===== src/rtl/wave_capture.sv =====
// Writer side of the double-buffered 512x8 sample RAM: captures 256 samples per rising zero crossing
// into the half not being displayed, then flips read_index during display idle. Optional: WAVE_CAPTURE_TIMEOUT_EN.
module wave_capture #(
    parameter int unsigned TIMEOUT_SAMPLES = 1024
) (
    input  logic        clk,
    input  logic        reset,
    input  logic        new_sample_ready,
    input  logic [15:0] new_sample_in,
    input  logic        wave_display_idle,
    output logic [8:0]  write_address,
    output logic        write_enable,
    output logic [7:0]  write_sample,
    output logic        read_index
);

    typedef enum logic [1:0] {
        ARMED,
        ACTIVE,
        WAIT
    } state_t;

    state_t      state, state_next;
    logic [7:0]  count;
    logic [15:0] prev_sample;
    logic        crossing;
    logic        trigger;
    logic        write_now;

    assign crossing = prev_sample[15] & ~new_sample_in[15];

`ifdef WAVE_CAPTURE_TIMEOUT_EN
    logic [15:0] quiet_count;
    logic        timeout_hit;

    assign timeout_hit = (quiet_count == 16'(TIMEOUT_SAMPLES - 1));
    assign trigger     = new_sample_ready & (crossing | timeout_hit);

    // Held at zero outside ARMED, so every entry into ARMED starts a fresh count.
    always_ff @(posedge clk or negedge reset) begin
        if (!reset) begin
            quiet_count <= 16'd0;
        end else if (state != ARMED) begin
            quiet_count <= 16'd0;
        end else if (new_sample_ready && !crossing) begin
            quiet_count <= quiet_count + 16'd1;
        end
    end
`else
    localparam int unsigned unused_timeout_samples = TIMEOUT_SAMPLES;
    assign trigger = new_sample_ready & crossing;
`endif

    always_ff @(posedge clk or negedge reset) begin
        if (!reset) begin
            state <= ARMED;
        end else begin
            state <= state_next;
        end
    end

    always_comb begin
        // NOTE: defaults first so no path through the case leaves a variable unassigned (no latch).
        state_next = state;
        write_now  = 1'b0;
        case (state)
            ARMED: begin
                if (trigger) begin
                    write_now  = 1'b1;
                    state_next = ACTIVE;
                end
            end
            ACTIVE: begin
                if (new_sample_ready) begin
                    write_now = 1'b1;
                    if (count == 8'hFF) state_next = WAIT;
                end
            end
            WAIT: begin
                if (wave_display_idle) state_next = ARMED;
            end
            default: state_next = ARMED;
        endcase
    end

    // count is always 0 in ARMED, so a trigger write lands at offset 0 without special casing.
    always_ff @(posedge clk or negedge reset) begin
        if (!reset) begin
            prev_sample   <= 16'd0;
            count         <= 8'd0;
            read_index    <= 1'b0;
            write_enable  <= 1'b0;
            write_address <= 9'd0;
            write_sample  <= 8'd0;
        end else begin
            // NOTE: non-blocking assignments so every register sees pre-edge values of the others.
            if (new_sample_ready) prev_sample <= new_sample_in;
            write_enable <= write_now;
            if (write_now) begin
                write_address <= {~read_index, count};
                write_sample  <= new_sample_in[15:8] ^ 8'h80;
                count         <= count + 8'd1;
            end
            if (state == WAIT && wave_display_idle) begin
                read_index <= ~read_index;
                count      <= 8'd0;
            end
        end
    end

endmodule


===== config.mk =====
export PLATFORM = asap7
export DESIGN_NAME = wave_capture
export DESIGN_NICKNAME = d
export VERILOG_FILES = /design/src/rtl/wave_capture.sv
export SDC_FILE = /design/constraint.sdc
export NUM_CORES = 1
export LEC_CHECK = 0
export BUFFER_PORTS_ARGS = -buffer_cell BUFx2_ASAP7_75t_R
export CAP_MARGIN = 10
export CORE_MARGIN = 1
export CORE_UTILIZATION = 59
export CORNER = BC
export CTS_BUF_LIST = BUFx8_ASAP7_75t_R
export CTS_CLUSTER_DIAMETER = 30
export DETAILED_ROUTE_END_ITERATION = 6
export PLACE_DENSITY = 0.95
export SLEW_MARGIN = 20
export SYNTH_ARGS = -nofsm -noshare
export SYNTH_HDL_FRONTEND = slang
export SYNTH_SLANG_ARGS = --single-unit

===== constraint.sdc =====
# times in ps, capacitances in fF
create_clock -name clk -period 370 [get_ports clk]
set_input_delay 37 -clock clk [delete_from_list [all_inputs] [get_ports clk]]
set_output_delay 37 -clock clk [all_outputs]
set_load 10 [all_outputs]

# [Word level (Yosys, flattened, before mapping)]
# Cells that the tools add are included.
[totals] ff_bits=45 latch_bits=0 ramBits=0 rom_bits=0 memories=0
[classes] add_sub_neg=1 mul=0 div_mod_pow=0 order_cmp=0 n_eq_ne=7 n_shift=0 mux=10 bitwise=4 reduce_logical=4
[op_table] cell="8-bit 2-to-1 mux" n=2
[op_table] cell="8-bit by 1-bit adder with 8-bit output, second input constant" n=1
[op_table] cell="8-bit == test, second input constant" n=1
[op_table] cell="2-bit 2-to-1 mux" n=4
[op_table] cell="2-bit != test, second input constant" n=4
[op_table] cell="2-bit case mux with 3 select lines" n=1
[op_table] cell="4-bit AND reduction" n=1
[op_table] cell="1-bit AND" n=2
[op_table] cell="2-bit by 1-bit == test with 1-bit output, second input constant" n=1
[op_table] cell="2-bit == test, second input constant" n=1
[op_table] cell="2-bit logical NOT" n=1
[op_table] cell="1-bit 2-to-1 mux" n=2
[op_table] cell="1-bit inverter" n=2
[op_table] cell="1-bit case mux with 2 select lines" n=1
[op_table] cell="2-bit nonzero test" n=1
[op_table] cell="1-bit logical AND" n=1

# [Longest topological paths before layout]
# Gate-level depths: netlist (run 1).
[logic_depth] depth_word=7 ltp_mapped=6

# [Least setup slack after synthesis (run 1)]
# No wires, ideal clock.
[synth_path] path_type="register -> register" from="register count[0]" to="register count[7]" setup_ps=14.6 arrival_ps=162.4 t_required_ps=355.4 path_slack_ps=193.0 stages_incl_launch_ff=5 n_path_buf=0 period_less_slack_ps=177.0 cell_sequence="DFFASRHQNx1 -> OR3x2 -> OR5x1 -> XOR2x2 -> AND2x2"
[synth_between] elab_chain_len=3
[synth_lines] item="from (decl)" line_no="24" rtl="logic [7:0] count;"
[synth_lines] item="from (signal assigned)" line_no="102" rtl="count <= count + 8'd1;"
[synth_lines] item="8-bit by 1-bit adder with 8-bit output" line_no="102"
[synth_lines] item="8-bit 2-to-1 mux" line_no="99" rtl="if (write_now) begin"
[synth_lines] item="8-bit 2-to-1 mux" line_no="104" rtl="if (state == WAIT && wave_display_idle) begin"
# No other way between the ends. The select of a mux whose other input is x is not followed.
# A chain may end at the register's enable or synchronous reset.

# [Final worst setup path (run 1)]
[layout_path] from="register prev_sample[15]" to="register count[0]"
[layout_between] elab_chain_len=5
[layout_lines] item="from (decl)" line_no="25" rtl="logic [15:0] prev_sample;"
[layout_lines] item="from (signal assigned)" line_no="97" rtl="if (new_sample_ready) prev_sample <= new_sample_in;"
[layout_lines] item="1-bit AND" line_no="30" rtl="assign crossing = prev_sample[15] & ~new_sample_in[15];"
[layout_lines] item="1-bit AND" line_no="51" rtl="assign trigger = new_sample_ready & crossing;"
[layout_lines] item="1-bit 2-to-1 mux" line_no="68" rtl="if (trigger) begin"
[layout_lines] item="1-bit case mux with 2 select lines" line_no="66" rtl="case (state)"
[layout_lines] item="2-bit nonzero test (no line)"
# No other way between the ends.

==> metrics, run 1 <==
outcome complete, no violations; leakage power ~12 nW; fmax 5.21 GHz; Die ar. 61.6 um2; Yosys cell types 28; CP most frequent cell OA21x2; Max VDD drop 11,700 uV; H-tree Lvls 2; Root Driver BUFx8; GRT Resource Usage Total 8.26%; max-slew violations 0; Synth-to-Final Area Change 26.6%; Post-synth top cells 30 x DFFASRHQNx1, 21 x INVx1; Seq/Total Area, Yosys between 50% and 60%; final WL 368 um; WL M2 106 um; wire length on M4 42 um; die width 7.85 um; Reg clk slew, reported paths ~10 ps; Synth Register Bits 30; Yosys warnings 1; Synth area leader DFFASRHQNx1; CTS Buf Count 5; residual DRC count 0; Slew headroom around 69%; core area 32.8 um2; Worst Path Class, Setup reg -> reg; Arr. time, crit path 214 ps; # rows 21; Filler cells 150; Mapped Area 20.2 um2; RSZ-0062 raised after global routing no; required time worst endpoint roughly 390 ps; Vias approximately 1,400; number of hold buffers added after cts 0; CTS tree done; worst-path maximum fanout 25; clock latency at the later pin of the worst-skew pair about 36 ps; crit path cell chain OA21x2 > OR2x6 > INVx3 > AND2x2 > OA21x2; CP max stage cell DFFASRHQNx1; most common cell in the netlist DFFASRHQNx1; P per Cell Area 21,500 nW/um2; Most used DFF post-synth DFFASRHQNx1; DR vias/cell 5.97; PostCTS Resize Cnt 0; Hold WC Path Type in -> reg; ANT nets after route 0; slew of the pin with the lowest slew margin 98.5 ps; Clock Skew 1.71 ps; family with the most delay on the worst path simple AND/OR/NAND/NOR gates; fraction of layout cells with a size suffix above 1 a little over a third; mean post-synth cell area 0.154 um2; DR WL/cell 1.57 um; ant diodes 0; Initial DRC Count 25; M3 wire len 192 um; largest net degree at the start of global routing 31; setup TNS 0 ps; Die Height 7.85 um; CP max stage delay around 52 ps; DP HPWL 273 um; WP buf/inv 1; first-pass iteration count of the detailed router 2; final core utilization 78.0%; Initial Utilization 61.6%; number of max-cap violations 0; number of global-route vias before repair 1,333; Area after DPL 24.4 um2; GRT overflow 0; placed cells 227; Final #Nets 212; clock sinks 30; RePlAce Congestion between 0.4 and 0.5; post-route cell area 25.5 um2; final hold slack about 10 ps; critical path endpoint category flip-flop; port bufs 30; Startpoint Class flip-flop; final hold vios 0; share of the synthesized area in the top cell type between 50 and 60%; ys async rst share 100%; Clock Path Buffers 2; crit share post-route 51.8%; Post-CTS Setup Bufs 0; ranking of synthesized cells by area DFFASRHQNx1 56%, OA21x2 5.1%, INVx1 4.6%; global-route wire length before repair 601 um; Cells after Synth around 130; Final Setup Violations 0; minimum clock period 192 ps; Non-Filler Instances 235; total I/O pin count 39
==> where the power goes <==
part / switching (mW) / internal [mW] / total, mW
logic: 0.139 / 0.0848 / 0.224
registers: 0.0363 / 0.169 / 0.206
clock network: 0.0443 / 0.0744 / 0.119
==> layer usage <==
metal	track usage, %	vias up	share of wire, %
M1	-	509	-
M2	15.3	758	29
M3	17.2	105	52
M4	4.24	31	11
M5	4.18	0	7.1
M6	0	0	0
M7	0	-	0
==> through the flow <==
stage / setup slack (ps) / total power, mW
3_5_place_dp: 181 / 0.430
5_1_grt: 175 / 0.561
6_report: 178 / 0.548
3_3_place_gp: 184 / 0.423
4_1_cts: 180 / 0.549
2_1_floorplan: 193 / 0.390
==> kinds of logic after synthesis <==
kind of cell | after synthesis | synth area share [%]
flip-flops | 30 | 56.4
buffers and inverters | 27 | 7.23
AND/OR/NAND/NOR | 43 | 20.4
XOR/XNOR | 3 | 2.38
AO/OA/AOI/OAI | 27 | 13.4
other | 1 | 0.217
==> worst reg2reg max path: stages, from the launching register on <==
cell	delay (ps)
DFFASRHQNx1	52
OA21x2	30
OR2x6	29
INVx3	26
AND2x2	26
OA21x2	16
==> state kept, by name, summed over array words and instances, names as in the netlist <==
register	cells
write_enable	1
read_index	1
write_address	9
write_sample	8
prev_sample	1
state	2
count	8
==> worst paths after layout <==
| check | from | endpoint | slack (ps) | depth (start not counted) |
|---|---|---|---|---|
| setup / recovery | prev_sample[15] | count[0] | 178 | 5 |
| hold / removal | new_sample_in[15] | write_sample[7] | 10 | 2 |
| setup reg to reg | prev_sample[15] | count[0] | 178 | 5 |
| hold reg to reg | write_address[0] | write_address[0] | 40 | 1 |
| max in group asynchronous | reset | write_sample[6] | 333 | 1 |
| min in group asynchronous | reset | read_index | 14 | 1 |
==> area by class of cell <==
class / instances / area [um2] / area share [%]
clock buffer: 6 / 1.05 / 4.11
clock inverter: 2 / 0.102 / 0.400
inverter: 22 / 0.991 / 3.88
multi-input combinational: 73 / 7.30 / 28.6
sequential: 30 / 11.4 / 44.5
tap: 42 / 1.22 / 4.79
tie: 30 / 1.31 / 5.14
timing repair buffer: 30 / 2.19 / 8.56
==> cells in the final DEF, fill, tap and decap left out, types with 2 or more instances in the layout <==
cell type	n
DFFASRHQNx1	30
XOR2x2	2
TIEHIx1	30
OR4x1	3
AND2x2	10
INVx1	22
BUFx8	6
NOR2x1	3
OR5x1	2
NAND2x1	10
OAI21x1	5
BUFx2	30
OA21x2	10
AO21x1	10
OR3x1	4
AND3x1	4
(Power assumes the default switching activity.)
==> inputs of run 2 (changes only) <==
--- a/config.mk
+++ b/config.mk
@@ -8,12 +8,12 @@
 export BUFFER_PORTS_ARGS = -buffer_cell BUFx2_ASAP7_75t_R
 export CAP_MARGIN = 10
 export CORE_MARGIN = 1
-export CORE_UTILIZATION = 59
+export CORE_UTILIZATION = 50
 export CORNER = BC
 export CTS_BUF_LIST = BUFx8_ASAP7_75t_R
 export CTS_CLUSTER_DIAMETER = 30
 export DETAILED_ROUTE_END_ITERATION = 6
-export PLACE_DENSITY = 0.95
+export PLACE_DENSITY = 0.91
 export SLEW_MARGIN = 20
 export SYNTH_ARGS = -nofsm -noshare
 export SYNTH_HDL_FRONTEND = slang
==> constraint.sdc (replaced) <==
# times in ps, capacitances in fF
create_clock -name clk -period 158 [get_ports clk]
set_input_delay 15.8 -clock clk [delete_from_list [all_inputs] [get_ports clk]]
set_output_delay 15.8 -clock clk [all_outputs]
set_load 10 [all_outputs]
==> run 2 against run 1 <==
- the run now ends with setup timing unresolved
- sequential share of layout area down 4.0 points
- clock-buffer cell count unchanged
- sequential power up 120%
- routed wire length down 10%
- first-iteration DRC count down 8.0%
- maximum frequency up 18%
- core utilization down 6.4 points
- highest routed layer unchanged
- total power up 150%
- non-clock buffer count up 22
- via count down 1.6%
- final cell count up 11%
- clock skew down 0.13 ps
==> metrics, run 2 (synthesized netlist as in run 1, its figures left out) <==
residual DRC count 0; Initial Utilization between 50% and 60%; CP max stage delay about 42 ps; max reg flops 9; Final Setup Violations 2; Root Driver BUFx8; largest net degree at the start of global routing 31; CTS tree done; # rows 23; leakage power 14.1 nW; DP HPWL around 250 um; Final #Nets roughly 230; crit share post-route 103%; outcome finished with violations; Hold WC Path Type in -> reg; Die ar. around 70 um2; CP max stage cell DFFASRHQNx1; Vias 1,381; slew of the pin with the lowest slew margin 93.5 ps; Reg clk slew, reported paths ~10 ps; required time worst endpoint 180 ps; worst-path maximum fanout 5; fmax 6.14 GHz; post-route cell area 28.1 um2; global-route wire length before repair 550 um; DR WL/cell 1.27 um; M3 wire len between 150 and 200 um; ant diodes 0; dpl ws -3.77 ps; first-pass iteration count of the detailed router 2; Synth-to-Final Area Change 39.1%; H-tree Lvls 2; number of max-cap violations 0; fraction of layout cells with a size suffix above 1 42.3%; Biggest register write_address; port bufs 30; core area 39.2 um2; minimum clock period 163 ps; GRT overflow 0; GRT Resource Usage Total 6.45%; wire length on M4 32 um; Worst Path Class, Setup reg -> reg; number of global-route vias before repair 1,342; crit path cell chain OR3x2 > OR5x1 > XOR2x2 > AND2x2; final WL around 330 um; commonest non-fill, non-tap cell in the layout BUFx2; clock sinks 30; clock latency at the later pin of the worst-skew pair 35 ps; CTS Buf Count 5; critical path endpoint category flip-flop; most frequent cells in the layout 34 x BUFx2, 30 x DFFASRHQNx1, 30 x TIEHIx1, 22 x INVx1, 17 x BUFx3; DR vias/cell 5.29; WP buf/inv 0; total I/O pin count 39; Clock Path Buffers 2; RSZ-0062 raised after global routing yes; ANT nets after route 0; Startpoint Class flip-flop; total power draw 1.36 mW; P per Cell Area 48,600 nW/um2; Die Height about 8.4 um; final core utilization about 72%; Initial DRC Count 23; max-slew violations 0; failing checks setup timing; Clock Skew 1.58 ps; Area after DPL 26.0 um2; final hold vios 0; post-route setup slack -5.00 ps; die width ~8.4 um; family with the most delay on the worst path simple AND/OR/NAND/NOR gates; Max VDD drop roughly 13,000 uV; Regs by FF count write_address: 9 flops, count: 8 flops, write_sample: 8 flops; Arr. time, crit path 185 ps; WL M2 approximately 120 um; RePlAce Congestion 0.489; Slew headroom 70.8%
==> run 2: cell types whose count changed in the layout (fill, tap and decap cells not counted), sizes merged <==
cell and change:
CKINVDC +1, BUF +22, INV -1
==> run 2: report_power, final <==
part,switching (mW),total (mW),internal (mW),leakage [nW]
Combinational,0.373,0.647,0.274,9.59
Sequential,0.0471,0.444,0.397,3.55
Clock,0.0998,0.274,0.174,0.962
==> run 2: final cells by class <==
cell class	count	area, um2
Sequential cell	30	11.4
Tie cell	30	1.31
Multi-Input combinational cell	73	7.54
Clock inverter	2	0.102
Inverter	22	1.24
Fill cell	210	11.2
Timing Repair Buffer	52	4.11
Tap cell	46	1.34
Clock buffer	6	1.05
==> run 2: per-layer routing <==
layer / global-route usage, % / vias to the layer above / share of wire (%)
M7: 0 / - / 0
M6: 0 / 0 / 0
M5: 3.30 / 0 / 6.0
M4: 3.15 / 27 / 9.7
M3: 12.8 / 73 / 47
M2: 12.8 / 728 / 36
M1: - / 553 / -
==> run 2: metrics by stage <==
stage          TNS (ps)  cells  hold slack [ps]
2_1_floorplan     -59.6    160            -1.10
3_3_place_gp      -4.31    245             26.6
3_5_place_dp      -5.90    245             26.8
4_1_cts           -6.73    258            0.409
5_1_grt           -15.2    261            0.904
6_report          -7.14    261             1.07
==> run 2: worst reg2reg max path, stage by stage (launching register included) <==
cell and delay, ps:
DFFASRHQNx1 42, OR3x2 31, OR5x1 38, XOR2x2 25, AND2x2 14
==> run 2: final timing paths <==
check,endpoint,depth (start not counted),start,slack (ps)
worst max-delay path,count[7],4,count[0],-5
worst min-delay path,write_sample[7],3,new_sample_in[15],1
worst max register to register,count[7],4,count[0],-5
worst min register to register,write_address[0],1,write_address[0],39
max in group asynchronous,read_index,2,reset,133
min in group asynchronous,write_sample[4],2,reset,7
==> run 2: what timing repair did <==
action | 4_1_cts | 5_1_grt
pin swaps | 5 | 2
resized for setup | 0 | 2
endpoints found under the setup margin | 3 | 6
hold buffers | 4 | 0
cloned | 0 | 0
setup buffers | 1 | 3
endpoints found under the hold margin | 33 | 0
==> inputs of run 3 (changes only) <==
--- a/config.mk
+++ b/config.mk
@@ -14,7 +14,9 @@
 export CTS_CLUSTER_DIAMETER = 30
 export DETAILED_ROUTE_END_ITERATION = 6
 export PLACE_DENSITY = 0.91
+export REMOVE_ABC_BUFFERS = 1
 export SLEW_MARGIN = 20
 export SYNTH_ARGS = -nofsm -noshare
 export SYNTH_HDL_FRONTEND = slang
 export SYNTH_SLANG_ARGS = --single-unit
+export TNS_END_PERCENT = 10
==> run 3 against run 2 <==
- the flow still finishes with violations (setup timing)
- register-to-register slack got worse by 3 ps
- sequential cell count did not move
- total power rose by 0.31%
- highest routed layer unchanged
- core utilization fell by 0.22 points
- routed wire length rose by 10%
- clock skew rose by 0.091 ps
- final area fell by 0.31%
- final cell count rose by 1.1%
- first-iteration DRC count fell by 57%
- worst setup slack got worse by 2.8 ps
- worst hold slack improved by 0.49 ps
==> metrics, run 3 (synthesized netlist as in run 1, its figures left out) <==
outcome finished with violations; failing checks setup timing; minimum clock period 166 ps; critical path endpoint category flip-flop; clock latency at the later pin of the worst-skew pair 35 ps; Reg clk slew, reported paths a little over 10 ps; first-pass iteration count of the detailed router 2; slew of the pin with the lowest slew margin 96.8 ps; total power draw 1.37 mW; Initial Utilization about half; family with the most delay on the worst path simple AND/OR/NAND/NOR gates; Arr. time, crit path 187 ps; Max VDD drop 14,700 uV; CP max stage cell DFFASRHQNx1; post-route setup slack -7.78 ps; Vias 1,393; required time worst endpoint approximately 180 ps; port bufs 30; CTS Buf Count 5; DR vias/cell 5.28; Synth-to-Final Area Change 38.7%; Biggest register write_address; crit path cell chain OR3x2 > OR5x1 > XOR2x2 > AND2x2; Filler cells 208; dpl ws -6.21 ps; RePlAce Congestion 0.500; H-tree Lvls 2; total I/O pin count 39; placed cells 249; fmax 6.03 GHz; Worst Path Class, Setup reg -> reg; CP max stage delay around 43 ps; fraction of layout cells with a size suffix above 1 43.1%; DR WL/cell 1.38 um; ANT nets after route 0; final hold vios 0; Multi-input gate area 7.30 um2; setup TNS -11.5 ps; WP buf/inv 0; CTS tree done; grt peak-use layer M2; RSZ-0062 raised after global routing yes; grt M4 use 3.93%; GRT Resource Usage Total 6.93%; Initial DRC Count 10; Root Driver BUFx8; Hold WC Path Type in -> reg; Die Height 8.35 um; GRT overflow 0; Slew headroom 69.8%; Die ar. between 60 and 70 um2; worst-path maximum fanout 5; Clock Skew about 1.7 ps; # rows 23; Clock Path Buffers 2; clock sinks 30; most frequent cells in the layout 34 x BUFx2, 30 x DFFASRHQNx1, 30 x TIEHIx1, 22 x INVx1, 18 x BUFx3; crit share post-route 105%; largest net degree at the start of global routing 31; P per Cell Area 48,900 nW/um2; Non-Filler Instances about 260; global-route wire length before repair just under 600 um; max-slew violations 0; DP HPWL approximately 270 um; Final Setup Violations 2; M3 Use GR 13.7%; commonest non-fill, non-tap cell in the layout BUFx2; leakage power roughly 14 nW; core area 39.2 um2; GRT M2 Usage 13.8%; residual DRC count 0; Sequential cell area 11.4 um2; number of max-cap violations 0; Final #Nets 237; ant diodes 0; Reg2Reg Setup Slack -8 ps; Startpoint Class flip-flop; Regs by FF count write_address: 9 flops, count: 8 flops, write_sample: 8 flops; die width 8.35 um; number of global-route vias before repair 1,309; final WL 364 um; max reg flops 9
## run 3: cell types whose count changed in the layout (fill, tap and decap cells not counted)
cell and change:
AND2x4 -4, BUFx4f +1, BUFx3 +1, BUFx6f +1
AND2x2 +4, CKINVDCx8 -1, INVx6 +1
## run 3: where the power goes
group	leakage (nW)	internal, mW	total (mW)	switching, mW
combinational	9.42	0.275	0.649	0.373
sequential	3.55	0.397	0.445	0.0482
clock	0.962	0.174	0.275	0.101
## run 3: tightest hold or removal path, stage by stage
cell and delay, ps:
BUFx2 10, BUFx2 15, OAI21x1 7
## run 3: worst paths after layout
kind,start,cells after the start,endpoint
worst max register to register,count[1],4,count[7]
worst min-delay path,new_sample_in[15],3,write_sample[7]
worst max-delay path,count[1],4,count[7]
min in group asynchronous,reset,2,write_address[4]
max in group asynchronous,reset,2,write_address[0]
worst min register to register,write_address[0],1,write_address[0]
## run 3: what timing repair did
item	CTS	global route
hold endpoints to repair	33	0
endpoints found under the setup margin	13	18
setup buffers	0	3
pin swaps	5	6
resized for setup	3	3
hold buffers	4	0
## run 3: per-layer routing
| metal | wire, um | vias to the layer above |
|---|---|---|
| M2 | 129 | 745 |
| M5 | 11 | 0 |
| M4 | 40 | 12 |
| M1 | - | 559 |
| M7 | 0 | - |
| M6 | 0 | 0 |
| M3 | 182 | 77 |
## run 3: layout make-up
cell class,instances,area share (%)
clock buffer,6,3.75
clock inverter,2,0.365
inverter,22,3.70
multi-input combinational,73,26.1
sequential,30,40.6
tap,46,4.79
tie,30,4.69
timing repair buffer,55,15.9
## run 3: per-stage QoR
| stage | cell area, um2 | hold slack (ps) | utilization [%] |
|---|---|---|---|
| 3_3_place_gp | 26.1 | 27.1 | 66.6 |
| 2_1_floorplan | 21.0 | -1.10 | - |
| 3_5_place_dp | 26.1 | 28.1 | 66.6 |
| 4_1_cts | 27.7 | 1.21 | 70.5 |
| 5_1_grt | 28.0 | 1.52 | 71.3 |
| 6_report | 28.0 | 1.56 | 71.3 |
